## src/rtl/am2902_chain.sv

```systemverilog
// GROUPS-wide Am2902-style look-ahead carry generator with multi-beat carry chaining.
// Define AM2902_BEAT_COUNT_EN to add the out_beat chain-position output.
module am2902_chain #(
  parameter int GROUPS = 4
) (
  input  logic              clk,
  input  logic              nreset,
  input  logic              in_valid,
  output logic              in_ready,
  input  logic [GROUPS-1:0] in_ng,
  input  logic [GROUPS-1:0] in_np,
  input  logic              in_cin,
  input  logic              in_first,
  input  logic              in_last,
  output logic              out_valid,
  input  logic              out_ready,
  output logic [GROUPS-1:0] out_cout,
  output logic              out_ng,
  output logic              out_np,
  output logic              out_cused,
  output logic              out_last,
  output logic              out_seq_err
`ifdef AM2902_BEAT_COUNT_EN
  ,
  output logic [7:0]        out_beat
`endif
);

  typedef enum logic {IDLE, CHAIN} state_t;

  state_t            state_reg, state_next;
  logic              chain_c_reg;
  logic              accept;
  logic              cused;
  logic              seq_err;
  logic [GROUPS-1:0] cout;
  logic [GROUPS-1:0] gen_cout;

  // Ripple form of the look-ahead equations; inputs are active-low.
  function automatic logic [GROUPS-1:0] carry_chain(input logic [GROUPS-1:0] ng,
                                                    input logic [GROUPS-1:0] np,
                                                    input logic              c_in);
    logic [GROUPS-1:0] res;
    logic              c;
    res = '0;
    c   = c_in;
    for (int i = 0; i < GROUPS; i++) begin
      c      = ~ng[i] | (~np[i] & c);
      res[i] = c;
    end
    return res;
  endfunction

  assign in_ready = ~out_valid | out_ready;
  assign accept   = in_valid & in_ready;
  assign cused    = in_first ? in_cin : chain_c_reg;
  assign cout     = carry_chain(in_ng, in_np, cused);
  assign gen_cout = carry_chain(in_ng, in_np, 1'b0);

  always_comb begin
    state_next = state_reg;
    seq_err    = 1'b0;
    case (state_reg)
      IDLE:    seq_err = ~in_first;
      CHAIN:   seq_err = in_first;
      default: seq_err = 1'b0;
    endcase
    // Every framing case resolves the same way: last closes, otherwise chain continues.
    if (accept) begin
      state_next = in_last ? IDLE : CHAIN;
    end
  end

  always_ff @(posedge clk or negedge nreset) begin
    if (!nreset) begin
      state_reg   <= IDLE;
      chain_c_reg <= 1'b0;
    end else begin
      state_reg <= state_next;
      if (accept) begin
        chain_c_reg <= in_last ? 1'b0 : cout[GROUPS-1];
      end
    end
  end

  always_ff @(posedge clk or negedge nreset) begin
    if (!nreset) begin
      out_valid   <= 1'b0;
      out_cout    <= '0;
      out_ng      <= 1'b1;
      out_np      <= 1'b1;
      out_cused   <= 1'b0;
      out_last    <= 1'b0;
      out_seq_err <= 1'b0;
    end else if (accept) begin
      out_valid   <= 1'b1;
      out_cout    <= cout;
      out_ng      <= ~gen_cout[GROUPS-1];
      out_np      <= ~(&(~in_np));
      out_cused   <= cused;
      out_last    <= in_last;
      out_seq_err <= seq_err;
    end else if (out_ready) begin
      out_valid <= 1'b0;
    end
  end

`ifdef AM2902_BEAT_COUNT_EN
  // First and orphan beats both start a fresh count.
  always_ff @(posedge clk or negedge nreset) begin
    if (!nreset) begin
      out_beat <= 8'd0;
    end else if (accept) begin
      if (in_first || state_reg == IDLE) begin
        out_beat <= 8'd1;
      end else if (out_beat != 8'd255) begin
        out_beat <= out_beat + 8'd1;
      end
    end
  end
`endif

endmodule
```

## config.mk

```make
export PLATFORM = asap7
export DESIGN_NAME = am2902_chain
export DESIGN_NICKNAME = d
export VERILOG_FILES = /design/src/rtl/am2902_chain.sv
export SDC_FILE = /design/constraint.sdc
export NUM_CORES = 1
export LEC_CHECK = 0
export CAP_MARGIN = 20
export CORE_AREA = 1.2 1.2 5.3 5.5
export CORNER = TC
export DETAILED_ROUTE_END_ITERATION = 6
export DIE_AREA = 0 0 6.5 6.7
export DONT_BUFFER_PORTS = 1
export PLACE_DENSITY = 0.82
export SLEW_MARGIN = 15
export SYNTH_ARGS = -nofsm -noshare
export SYNTH_HDL_FRONTEND = slang
export SYNTH_SLANG_ARGS = --single-unit
```

## constraint.sdc

```tcl
# times in ps, capacitances in fF
create_clock -name clk -period 410 [get_ports clk]
set_clock_uncertainty 20 [all_clocks]
set_input_delay 82 -clock clk [delete_from_list [all_inputs] [get_ports clk]]
set_output_delay 82 -clock clk [all_outputs]
set_load 1 [all_outputs]
```

==> results of run 1 <==
cell type report:
| cell class | count | share of cell area (%) |
|---|---|---|
| inverter | 12 | 4.87 |
| clock buffer | 4 | 3.65 |
| tap | 30 | 8.12 |
| multi-input combinational | 37 | 35.6 |
| timing repair buffer | 1 | 0.677 |
| sequential | 12 | 42.2 |
| tie | 12 | 4.87 |
power by group through the flow:
stage	Clock [W]	Sequential, W	Combinational (W)
final	0.0000272	0.0000381	0.0000177
after global routing	0.0000287	0.0000385	0.0000191
after CTS	0.0000273	0.0000382	0.0000180
after detailed placement	0	0.0000390	0.0000171
after global placement	0	0.0000390	0.0000168
after floorplan	0	0.0000387	0.0000164
worst min path at each step:
stage               startpoint  slack (ps)         to  cells after the start
finish                  nreset          18   out_last                      1
global route          in_valid          17  out_valid                      2
CTS                     nreset          18   out_last                      1
detailed placement      nreset          36     out_ng                      0
global placement        nreset          36     out_ng                      0
floorplan               nreset          35     out_ng                      0
kinds of logic after synthesis:
kind of cell,synth area share [%]
buffers and inverters,8.25
XOR/XNOR,1.75
flip-flops,49.5
AND/OR/NAND/NOR,14.1
other,0.476
AO/OA/AOI/OAI,25.9
timing repair:
item / in CTS / in global routing
hold buffers: 1 / 0
gates resized for setup: 0 / 0
endpoints found under the hold margin: 12 / 0
placed cells by master, fill, tap and decap left out, drive strengths merged:
master      n
AO21        3
OA211       3
NAND2       5
OR2         3
TIEHI      12
BUF         5
DFFASRHQN  12
AOI21       3
XNOR2       1
OR4         1
INV        12
NOR2        2
AO221       1
OR3         2
OAI21       2
AND2        1
OA21       10
stage by stage:
stage / area, sq um / utilization [%] / setup WS [ps] / total power, W / cells
floorplan: 9.67 / - / 182 / 0.0000551 / 75
global placement: 10.3 / 62.8 / 186 / 0.0000559 / 103
detailed placement: 10.3 / 62.8 / 180 / 0.0000561 / 103
CTS: 10.8 / 65.7 / 164 / 0.0000835 / 108
global route: 10.8 / 65.7 / 158 / 0.0000862 / 108
finish: 10.8 / 65.7 / 165 / 0.0000830 / 108
metal layers:
| metal | track usage, % | share of wire [%] | up-vias | wire length [um] |
|---|---|---|---|---|
| M5 | 3.70 | 11 | 0 | 18 |
| M3 | 9.38 | 40 | 42 | 65 |
| M2 | 8.49 | 31 | 314 | 50 |
| M7 | 0 | 0 | - | 0 |
| M1 | - | - | 223 | - |
| M4 | 3.78 | 17 | 20 | 27 |
| M6 | 0 | 0 | 0 | 0 |
==> summary.txt, run 1 <==
Run status
  • Status: complete, no violations

Pwr
  • VDD IR max: 2.53 mV
  • Cell Pwr Density: 7710 mW/mm^2
  • Flop pwr share: 45.9%
  • Cell-internal power: 0.0000594 W
  • Psw: 0.0000236 W
  • Clock share of power: 32.7%
  • Sw Share: 28.5%
  • Pleak: 6.42 nW
  • Gate power share: 21.4%

Global route
  • Global-route wire length before repair: 269 um
  • Pin count of the biggest net entering global routing: 14
  • Vias in the first global route: 650
  • Gr ovfl total: 0
  • GRT Util Overall: 5.06%

Flow run
  • Max cap viols: 0

Worst setup path
  • Maximum fanout along the worst path: 3
  • Setup crit end: in_ready
  • CP Depth: 1
  • CP Cell Sequence: OR2x2
  • Data arrival, critical path: 143 ps
  • R2R setup slack: 199 ps
  • Kind of critical path: reg2out
  • Critical path's top delay family: flip-flops
  • Crit path from: out_valid
  • Startpoint types: flip-flop
  • CP Capture Type: output pin
  • RR Endpoint: out_np
  • CP peak stage delay: 66 ps
  • Worst R2R Start: out_valid
  • R2R cell count: 4
  • CP max stage cell: DFFASRHQNx1
  • WP buf/inv: 0
  • WP data required: 308 ps

Layout
  • Share of cells above drive strength 1: 32.1%
  • Multi-input logic area: 3.83 sq um
  • Layout net count: 94
  • Biggest register: out_cout
  • Register cell area after layout: 4.55 sq um
  • Inserted Diodes: 0
  • Area growth from synthesis to final layout: 17.3%
  • # fillers: 105
  • Max reg flops: 4

Logic synthesis
  • Post-synth top area cell: DFFASRHQNx1
  • Post-Syn Instances: 64
  • Post-synth top cells: DFFASRHQNx1 (12), INVx1 (12), OA21x2 (10), NAND2x1 (4)
  • Async set-reset flop share out of synthesis: 100%
  • Ys flop type: DFFASRHQNx1
  • Post-synth top area share: 49.5%
  • Yosys Warn Count: 1
  • Synth area leaders: DFFASRHQNx1 (50%), OA21x2 (11%), INVx1 (5.7%)
  • Syn Area/Cell: 0.144 sq um
  • #FFs+latches synth: 12
  • Library cells used by synthesis: 19
  • Mapped Area: 9.19 sq um
  • Register area share after synthesis: 49.5%

Floorplan
  • I/O pins: 26
  • FP Rows: 15
  • Die height: 6.70 um
  • Core Area: 16.4 sq um
  • Die area: 43.6 sq um
  • Width of the die: 6.50 um
  • Initial Util: 56.0%

Routing
  • DRC Markers: 0
  • Routed wire length: 162 um
  • Routed vias: 599
  • Routed vias/inst: 5.55
  • Avg WL per Cell: 1.50 um
  • Drt first pass iters: 2
  • Final antenna-violating net count: 0
  • First DRT Iteration DRCs: 8

Place
  • Final HPWL DP: 130 um
  • Placer congestion estimate: 0.472
  • Port bufs: 0

Clock network
  • CTS clk-pin slew, worst paths: 24 ps
  • Total setup buffers inserted after CTS: 0
  • Clock Sinks: 12
  • CTS tree: built
  • H-tree Lvls: 1
  • Clock latency on the worst-skew pair: 41 ps
  • Longest Clk Path Bufs: 2
  • Cts bufs inserted: 3
  • Clk Tree Root Cell: BUFx2

STA
  • Minimum clock period: 245 ps
  • Endpoints failing setup: 0
  • Tcrit/Tclk final: 59.9%
  • Setup TNS: 0 ps
  • Fmax: 4.07 GHz
  • RSZ-0062 raised after global routing: no
  • Min Hold Slack: 17.9 ps
  • Worst-Margin Slew: 54.2 ps
  • Slew HR: 83.1%
  • Fin. Hold Viols: 0
  • Fin. max-slew vios: 0

Hold path
  • Worst min path class: in2async
(Power assumes the default switching activity.)
==> run 2: changes to the inputs <==
--- a/config.mk
+++ b/config.mk
@@ -6,12 +6,12 @@
 export NUM_CORES = 1
 export LEC_CHECK = 0
 export CAP_MARGIN = 20
-export CORE_AREA = 1.2 1.2 5.3 5.5
+export CORE_MARGIN = 1.2
+export CORE_UTILIZATION = 53
 export CORNER = TC
 export DETAILED_ROUTE_END_ITERATION = 6
-export DIE_AREA = 0 0 6.5 6.7
 export DONT_BUFFER_PORTS = 1
-export PLACE_DENSITY = 0.82
+export PLACE_DENSITY = 0.81
 export SLEW_MARGIN = 15
 export SYNTH_ARGS = -nofsm -noshare
 export SYNTH_HDL_FRONTEND = slang
==> constraint.sdc (replaced) <==
# times in ps, capacitances in fF
create_clock -name clk -period 200 [get_ports clk]
set_clock_uncertainty 20 [all_clocks]
set_input_delay 40 -clock clk [delete_from_list [all_inputs] [get_ports clk]]
set_output_delay 40 -clock clk [all_outputs]
set_load 1 [all_outputs]
==> summary.txt, run 2 (synthesis gave the netlist of run 1 again) <==
Run status
  • Status: complete, but fails checks (was complete, no violations)
  • Failing checks: negative setup slack

Routing
  • First DRT Iteration DRCs: 16 (was 8)
  • Routed vias: 697 (was 599)
  • DRC Markers: 0 (unchanged)
  • Routed wire length: 179 um (was 162 um)
  • Drt first pass iters: 2 (unchanged)
  • Routed vias/inst: 5.76 (was 5.55)
  • Final antenna-violating net count: 0 (unchanged)
  • Avg WL per Cell: 1.48 um (was 1.50 um)

Global route
  • Global-route wire length before repair: 285 um (was 269 um)
  • Vias in the first global route: 636 (was 650)
  • Pin count of the biggest net entering global routing: 11 (was 14)
  • Gr ovfl total: 0 (unchanged)
  • GRT Util Overall: 5.41% (was 5.06%)

Layout
  • Highest-count cells in the layout ignoring fill and taps: BUFx2 (14), DFFASRHQNx1 (12), TIEHIx1 (12), INVx1 (11), OA21x2 (10) (was INVx1 (12), DFFASRHQNx1 (12), TIEHIx1 (12), OA21x2 (10))
  • Area growth from synthesis to final layout: 32.4% (was 17.3%)
  • Layout net count: 110 (was 94)
  • Inserted Diodes: 0 (unchanged)
  • Max reg flops: 4 (unchanged)
  • Share of cells above drive strength 1: 46.2% (was 32.1%)
  • Commonest non-fill, non-tap cell in the layout: BUFx2
  • Biggest register: out_cout (unchanged)

STA
  • Endpoints failing setup: 10 (was 0)
  • Minimum clock period: 215 ps
  • Slew HR: 85.9% (was 83.1%)
  • Final WS setup: -15.0 ps (was 165 ps)
  • Tcrit/Tclk final: 107%
  • RSZ-0062 raised after global routing: yes (was no)
  • Fin. max-slew vios: 0 (unchanged)
  • Fin. Hold Viols: 0 (unchanged)
  • Min Hold Slack: 1.70 ps (was 17.9 ps)
  • Fmax: 4.65 GHz
  • Worst-Margin Slew: 45.3 ps (was 54.2 ps)

Worst setup path
  • Crit path from: out_valid (unchanged)
  • Data arrival, critical path: 219 ps (was 143 ps)
  • CP Capture Type: flip-flop (was output pin)
  • CP Cell Sequence: BUFx3 -> OA21x2 -> BUFx6f -> NAND2x1 -> OA21x2 (was OR2x2)
  • WP data required: 204 ps (was 308 ps)
  • WP buf/inv: 2 (was 0)
  • CP most frequent cell: OA21x2
  • RR Endpoint: out_cused (was out_np)
  • R2R cell count: 5 (was 4)
  • Kind of critical path: reg2reg (was reg2out)
  • Worst R2R Start: out_valid (unchanged)
  • R2R setup slack: -15 ps (was 199 ps)
  • Startpoint types: flip-flop (unchanged)
  • CP Depth: 5 (was 1)
  • CP peak stage delay: 62 ps (was 66 ps)
  • CP max stage cell: DFFASRHQNx1 (unchanged)
  • Critical path's top delay family: flip-flops (unchanged)
  • Maximum fanout along the worst path: 7 (was 3)

Pwr
  • VDD IR max: 4.33 mV (was 2.53 mV)
  • Gate power share: 29.0% (was 21.4%)
  • Cell-internal power: 0.000113 W (was 0.0000594 W)
  • Sw Share: 30.7% (was 28.5%)
  • Total power: 0.000163 W (was 0.0000830 W)
  • Cell Pwr Density: 13400 mW/mm^2 (was 7710 mW/mm^2)
  • Psw: 0.0000500 W (was 0.0000236 W)
  • Pleak: 8.13 nW (was 6.42 nW)
  • Clock share of power: 22.8% (was 32.7%)
  • Flop pwr share: 48.2% (was 45.9%)

Place
  • Pre-CTS WS: -2.29 ps (was 180 ps)
  • Placer congestion estimate: 0.488 (was 0.472)
  • Port bufs: 0 (unchanged)
  • Final HPWL DP: 131 um (was 130 um)

Floorplan
  • I/O pins: 26 (unchanged)
  • FP Rows: 14 (was 15)
  • Core Area: 15.5 sq um (was 16.4 sq um)
  • Width of the die: 6.56 um (was 6.50 um)
  • Die height: 6.56 um (was 6.70 um)
  • Die area: 43.1 sq um (was 43.6 sq um)
  • Initial Util: 59.2% (was 56.0%)

Clock network
  • H-tree Lvls: 1 (unchanged)
  • Longest Clk Path Bufs: 2 (unchanged)
  • Clk Tree Root Cell: BUFx2 (unchanged)
  • Clock Sinks: 12 (unchanged)
  • CTS clk-pin slew, worst paths: 21 ps (was 24 ps)
  • Clock latency on the worst-skew pair: 40 ps (was 41 ps)
  • Cts bufs inserted: 3 (unchanged)
  • CTS tree: built (unchanged)

Hold path
  • Worst min path class: in2async (unchanged)

Flow run
  • Max cap viols: 0 (unchanged)
run 2: what timing repair did:
action | CTS | global route
endpoints found under the hold margin | 19 | 1
pin swaps | 3 | 2
endpoints found under the setup margin | 5 | 12
hold buffers | 10 | 1
setup buffers | 2 | 1
cloned | 0 | 0
gates resized for setup | 3 | 4
run 2: area by class of cell:
type | instances | area [sq um]
Tap cell | 28 | 0.816
Tie cell | 12 | 0.525
Fill cell | 71 | 3.35
Multi-Input combinational cell | 37 | 4.01
Timing Repair Buffer | 17 | 1.50
Sequential cell | 12 | 4.55
Clock buffer | 3 | 0.219
Inverter | 12 | 0.539
run 2: worst min-delay path, stage by stage:
cell	delay, ps
BUFx2	13
BUFx2	16
BUFx2	21
run 2: worst max-delay path by stage:
| stage | to |
|---|---|
| 3_5_place_dp | out_cout[0] |
| 3_3_place_gp | out_np |
| 6_report | out_cused |
| 2_1_floorplan | out_np |
| 5_1_grt | out_cused |
| 4_1_cts | in_ready |
run 2: layer usage:
metal / GRT usage (%) / routed length (um) / vias to the layer above
M2: 11.8 / 63 / 359
M6: 0 / 0 / 0
M1: - / - / 255
M3: 8.83 / 73 / 65
M5: 3.15 / 16 / 0
M7: 0 / 0 / -
M4: 3.26 / 25 / 18
run 2: metrics by stage:
step,setup TNS [ps],util (%),instance area [sq um],std cells
2_1_floorplan,-40.9,-,9.70,75
3_3_place_gp,-1.01,67.8,10.5,104
3_5_place_dp,-4.71,67.8,10.5,104
4_1_cts,-101,76.1,11.8,119
5_1_grt,-170,78.4,12.2,121
6_report,-116,78.4,12.2,121
run 2: power by group through the flow:
stage / sequential, W / clock, W / combinational (W)
floorplan: 0.0000794 / 0 / 0.0000338
global placement: 0.0000800 / 0 / 0.0000365
detailed placement: 0.0000800 / 0 / 0.0000366
CTS: 0.0000782 / 0.0000369 / 0.0000447
global route: 0.0000791 / 0.0000385 / 0.0000504
finish: 0.0000785 / 0.0000370 / 0.0000473
==> run 3: changes to the inputs <==
--- a/config.mk
+++ b/config.mk
@@ -6,12 +6,15 @@
 export NUM_CORES = 1
 export LEC_CHECK = 0
 export CAP_MARGIN = 20
+export CELL_PAD_IN_SITES_DETAIL_PLACEMENT = 1
+export CELL_PAD_IN_SITES_GLOBAL_PLACEMENT = 2
 export CORE_MARGIN = 1.2
-export CORE_UTILIZATION = 53
+export CORE_UTILIZATION = 33
 export CORNER = TC
 export DETAILED_ROUTE_END_ITERATION = 6
 export DONT_BUFFER_PORTS = 1
 export PLACE_DENSITY = 0.81
+export RECOVER_POWER = 100
 export SLEW_MARGIN = 15
 export SYNTH_ARGS = -nofsm -noshare
 export SYNTH_HDL_FRONTEND = slang
==> constraint.sdc (replaced) <==
# times in ps, capacitances in fF
create_clock -name clk -period 200 [get_ports clk]
set_clock_uncertainty 20 [all_clocks]
set_input_delay 40 -clock clk [delete_from_list [all_inputs] [get_ports clk]]
set_output_delay 40 -clock clk [all_outputs]
set_load 2 [all_outputs]
==> summary.txt, run 3 (synthesis gave the netlist of run 1 again) <==
STA
  • Fmax: 4.58 GHz (was 4.65 GHz)
  • Endpoints failing setup: 10 (unchanged)
  • Fin. max-slew vios: 0 (unchanged)
  • Tcrit/Tclk final: 109% (was 107%)
  • RSZ-0062 raised after global routing: yes (unchanged)
  • Worst-Margin Slew: 46.2 ps (was 45.3 ps)
  • Final WS setup: -18.4 ps (was -15.0 ps)
  • Minimum clock period: 218 ps (was 215 ps)
  • Slew HR: 85.6% (was 85.9%)
  • Fin. Hold Viols: 0 (unchanged)
  • Min Hold Slack: 3.10 ps (was 1.70 ps)

Place
  • Placed Area: 10.8 sq um (was 10.5 sq um)
  • Port bufs: 0 (unchanged)
  • Final HPWL DP: 151 um (was 131 um)
  • Placer congestion estimate: 0.489 (was 0.488)

Routing
  • Routed vias: 691 (was 697)
  • First DRT Iteration DRCs: 13 (was 16)
  • Drt first pass iters: 3 (was 2)
  • Routed vias/inst: 5.23 (was 5.76)
  • DRC Markers: 0 (unchanged)
  • Avg WL per Cell: 1.56 um (was 1.48 um)
  • Routed wire length: 206 um (was 179 um)
  • Final antenna-violating net count: 0 (unchanged)

Clock network
  • Cts bufs inserted: 3 (unchanged)
  • H-tree Lvls: 1 (unchanged)
  • Clock latency on the worst-skew pair: 40 ps (about the same)
  • Longest Clk Path Bufs: 2 (unchanged)
  • Clk Tree Root Cell: BUFx2 (unchanged)
  • Clock Sinks: 12 (unchanged)
  • CTS clk-pin slew, worst paths: 22 ps (was 21 ps)
  • CTS tree: built (unchanged)

Layout
  • Layout net count: 113 (was 110)
  • Share of cells above drive strength 1: 45.8% (was 46.2%)
  • Post-layout util: 49.1% (was 78.4%)
  • Multi-input logic area: 3.94 sq um (was 4.01 sq um)
  • Area growth from synthesis to final layout: 34.8% (was 32.4%)
  • Final Cell Area: 12.4 sq um (was 12.2 sq um)
  • Inserted Diodes: 0 (unchanged)
  • Highest-count cells in the layout ignoring fill and taps: BUFx2 (15), DFFASRHQNx1 (12), TIEHIx1 (12), INVx1 (11), OA21x2 (11) (was BUFx2 (14), DFFASRHQNx1 (12), TIEHIx1 (12), INVx1 (11), OA21x2 (10))
  • Biggest register: out_cout (unchanged)
  • Register cell area after layout: 4.55 sq um (unchanged)
  • # fillers: 171 (was 71)
  • Commonest non-fill, non-tap cell in the layout: BUFx2 (unchanged)
  • Max reg flops: 4 (unchanged)

Worst setup path
  • CP peak stage delay: 63 ps (was 62 ps)
  • R2R cell count: 4 (was 5)
  • Data arrival, critical path: 158 ps (was 219 ps)
  • Maximum fanout along the worst path: 2 (was 7)
  • CP Cell Sequence: OR2x2 -> BUFx6f (was BUFx3 -> OA21x2 -> BUFx6f -> NAND2x1 -> OA21x2)
  • Startpoint types: flip-flop (unchanged)
  • CP max stage cell: DFFASRHQNx1 (unchanged)
  • CP Capture Type: output pin (was flip-flop)
  • Kind of critical path: reg2out (was reg2reg)
  • WP data required: 140 ps (was 204 ps)

Run status
  • Failing checks: negative setup slack (unchanged)
  • Status: complete, but fails checks (unchanged)

Pwr
  • VDD IR max: 5.62 mV (was 4.33 mV)
  • Pleak: 8.00 nW (was 8.13 nW)
  • Total power: 0.000165 W (was 0.000163 W)
  • Cell Pwr Density: 13300 mW/mm^2 (was 13400 mW/mm^2)

Floorplan
  • Width of the die: 7.68 um (was 6.56 um)
  • FP Rows: 18 (was 14)
  • Initial Util: 36.5% (was 59.2%)
  • Core Area: 25.2 sq um (was 15.5 sq um)
  • I/O pins: 26 (unchanged)
  • Die height: 7.68 um (was 6.56 um)
  • Die area: 58.9 sq um (was 43.1 sq um)

Flow run
  • Max cap viols: 0 (unchanged)

Global route
  • Gr ovfl total: 0 (unchanged)
  • Global-route wire length before repair: 338 um (was 285 um)
  • Pin count of the biggest net entering global routing: 11 (unchanged)
  • GRT Util Overall: 4.68% (was 5.41%)
  • Vias in the first global route: 729 (was 636)

Hold path
  • Worst Hold Depth: 3
  • Worst min path class: in2reg (was in2async)
[run 3: repair_timing]
item / 4_1_cts / 5_1_grt
endpoints found under the hold margin: 20 / 0
setup endpoints to repair: 7 / 10
gates cloned: 1 / 0
setup buffers: 2 / 1
pin swaps: 3 / 2
resized for setup: 1 / 2
hold buffers: 12 / 0
[run 3: critical path, delay by kind of cell (launching register included)]
family | cells | cell delay (ps)
DFF | 1 | 63
and+or+nand+nor | 1 | 33
buffers and inverters | 1 | 21
[run 3: where the power goes]
part | internal (W) | switching (W)
clock | 0.0000155 | 0.0000219
combinational | 0.0000236 | 0.0000261
sequential | 0.0000733 | 0.00000481
[run 3: final cells by class]
class / instances / share of cell area [%]
Sequential cell: 12 / 36.7
Multi-Input combinational cell: 38 / 31.8
Timing Repair Buffer: 19 / 12.5
Tap cell: 36 / 8.48
Inverter: 12 / 4.48
Tie cell: 12 / 4.24
Clock buffer: 3 / 1.77
[run 3: per-stage QoR]
stage                     TNS, ps  cells  setup slack, ps
after floorplan             -44.6     75            -10.7
after global placement      -3.44    113            -1.40
after detailed placement    -16.8    113            -5.62
after CTS                   -83.9    131            -18.4
after global routing         -169    132            -23.9
final                        -115    132            -18.4
[run 3: worst paths after layout]
kind                        startpoint           to  slack, ps
setup reg to reg             out_valid  out_cout[0]        -16
setup / recovery             out_valid     in_ready        -18
min in group asynchronous       nreset       out_ng         13
max in group asynchronous       nreset  out_seq_err         96
hold reg to reg            out_cout[1]  out_cout[1]         37
hold / removal                 in_last  chain_c_reg          3
[run 3: metal layers]
layer  vias to the layer above  track usage (%)  routed length, um
M1                         262                -                  -
M2                         366             9.30                 71
M3                          42             8.43                 91
M4                          21             1.83                 18
M5                           0             3.69                 25
M6                           0                0                  0
M7                           -                0                  0
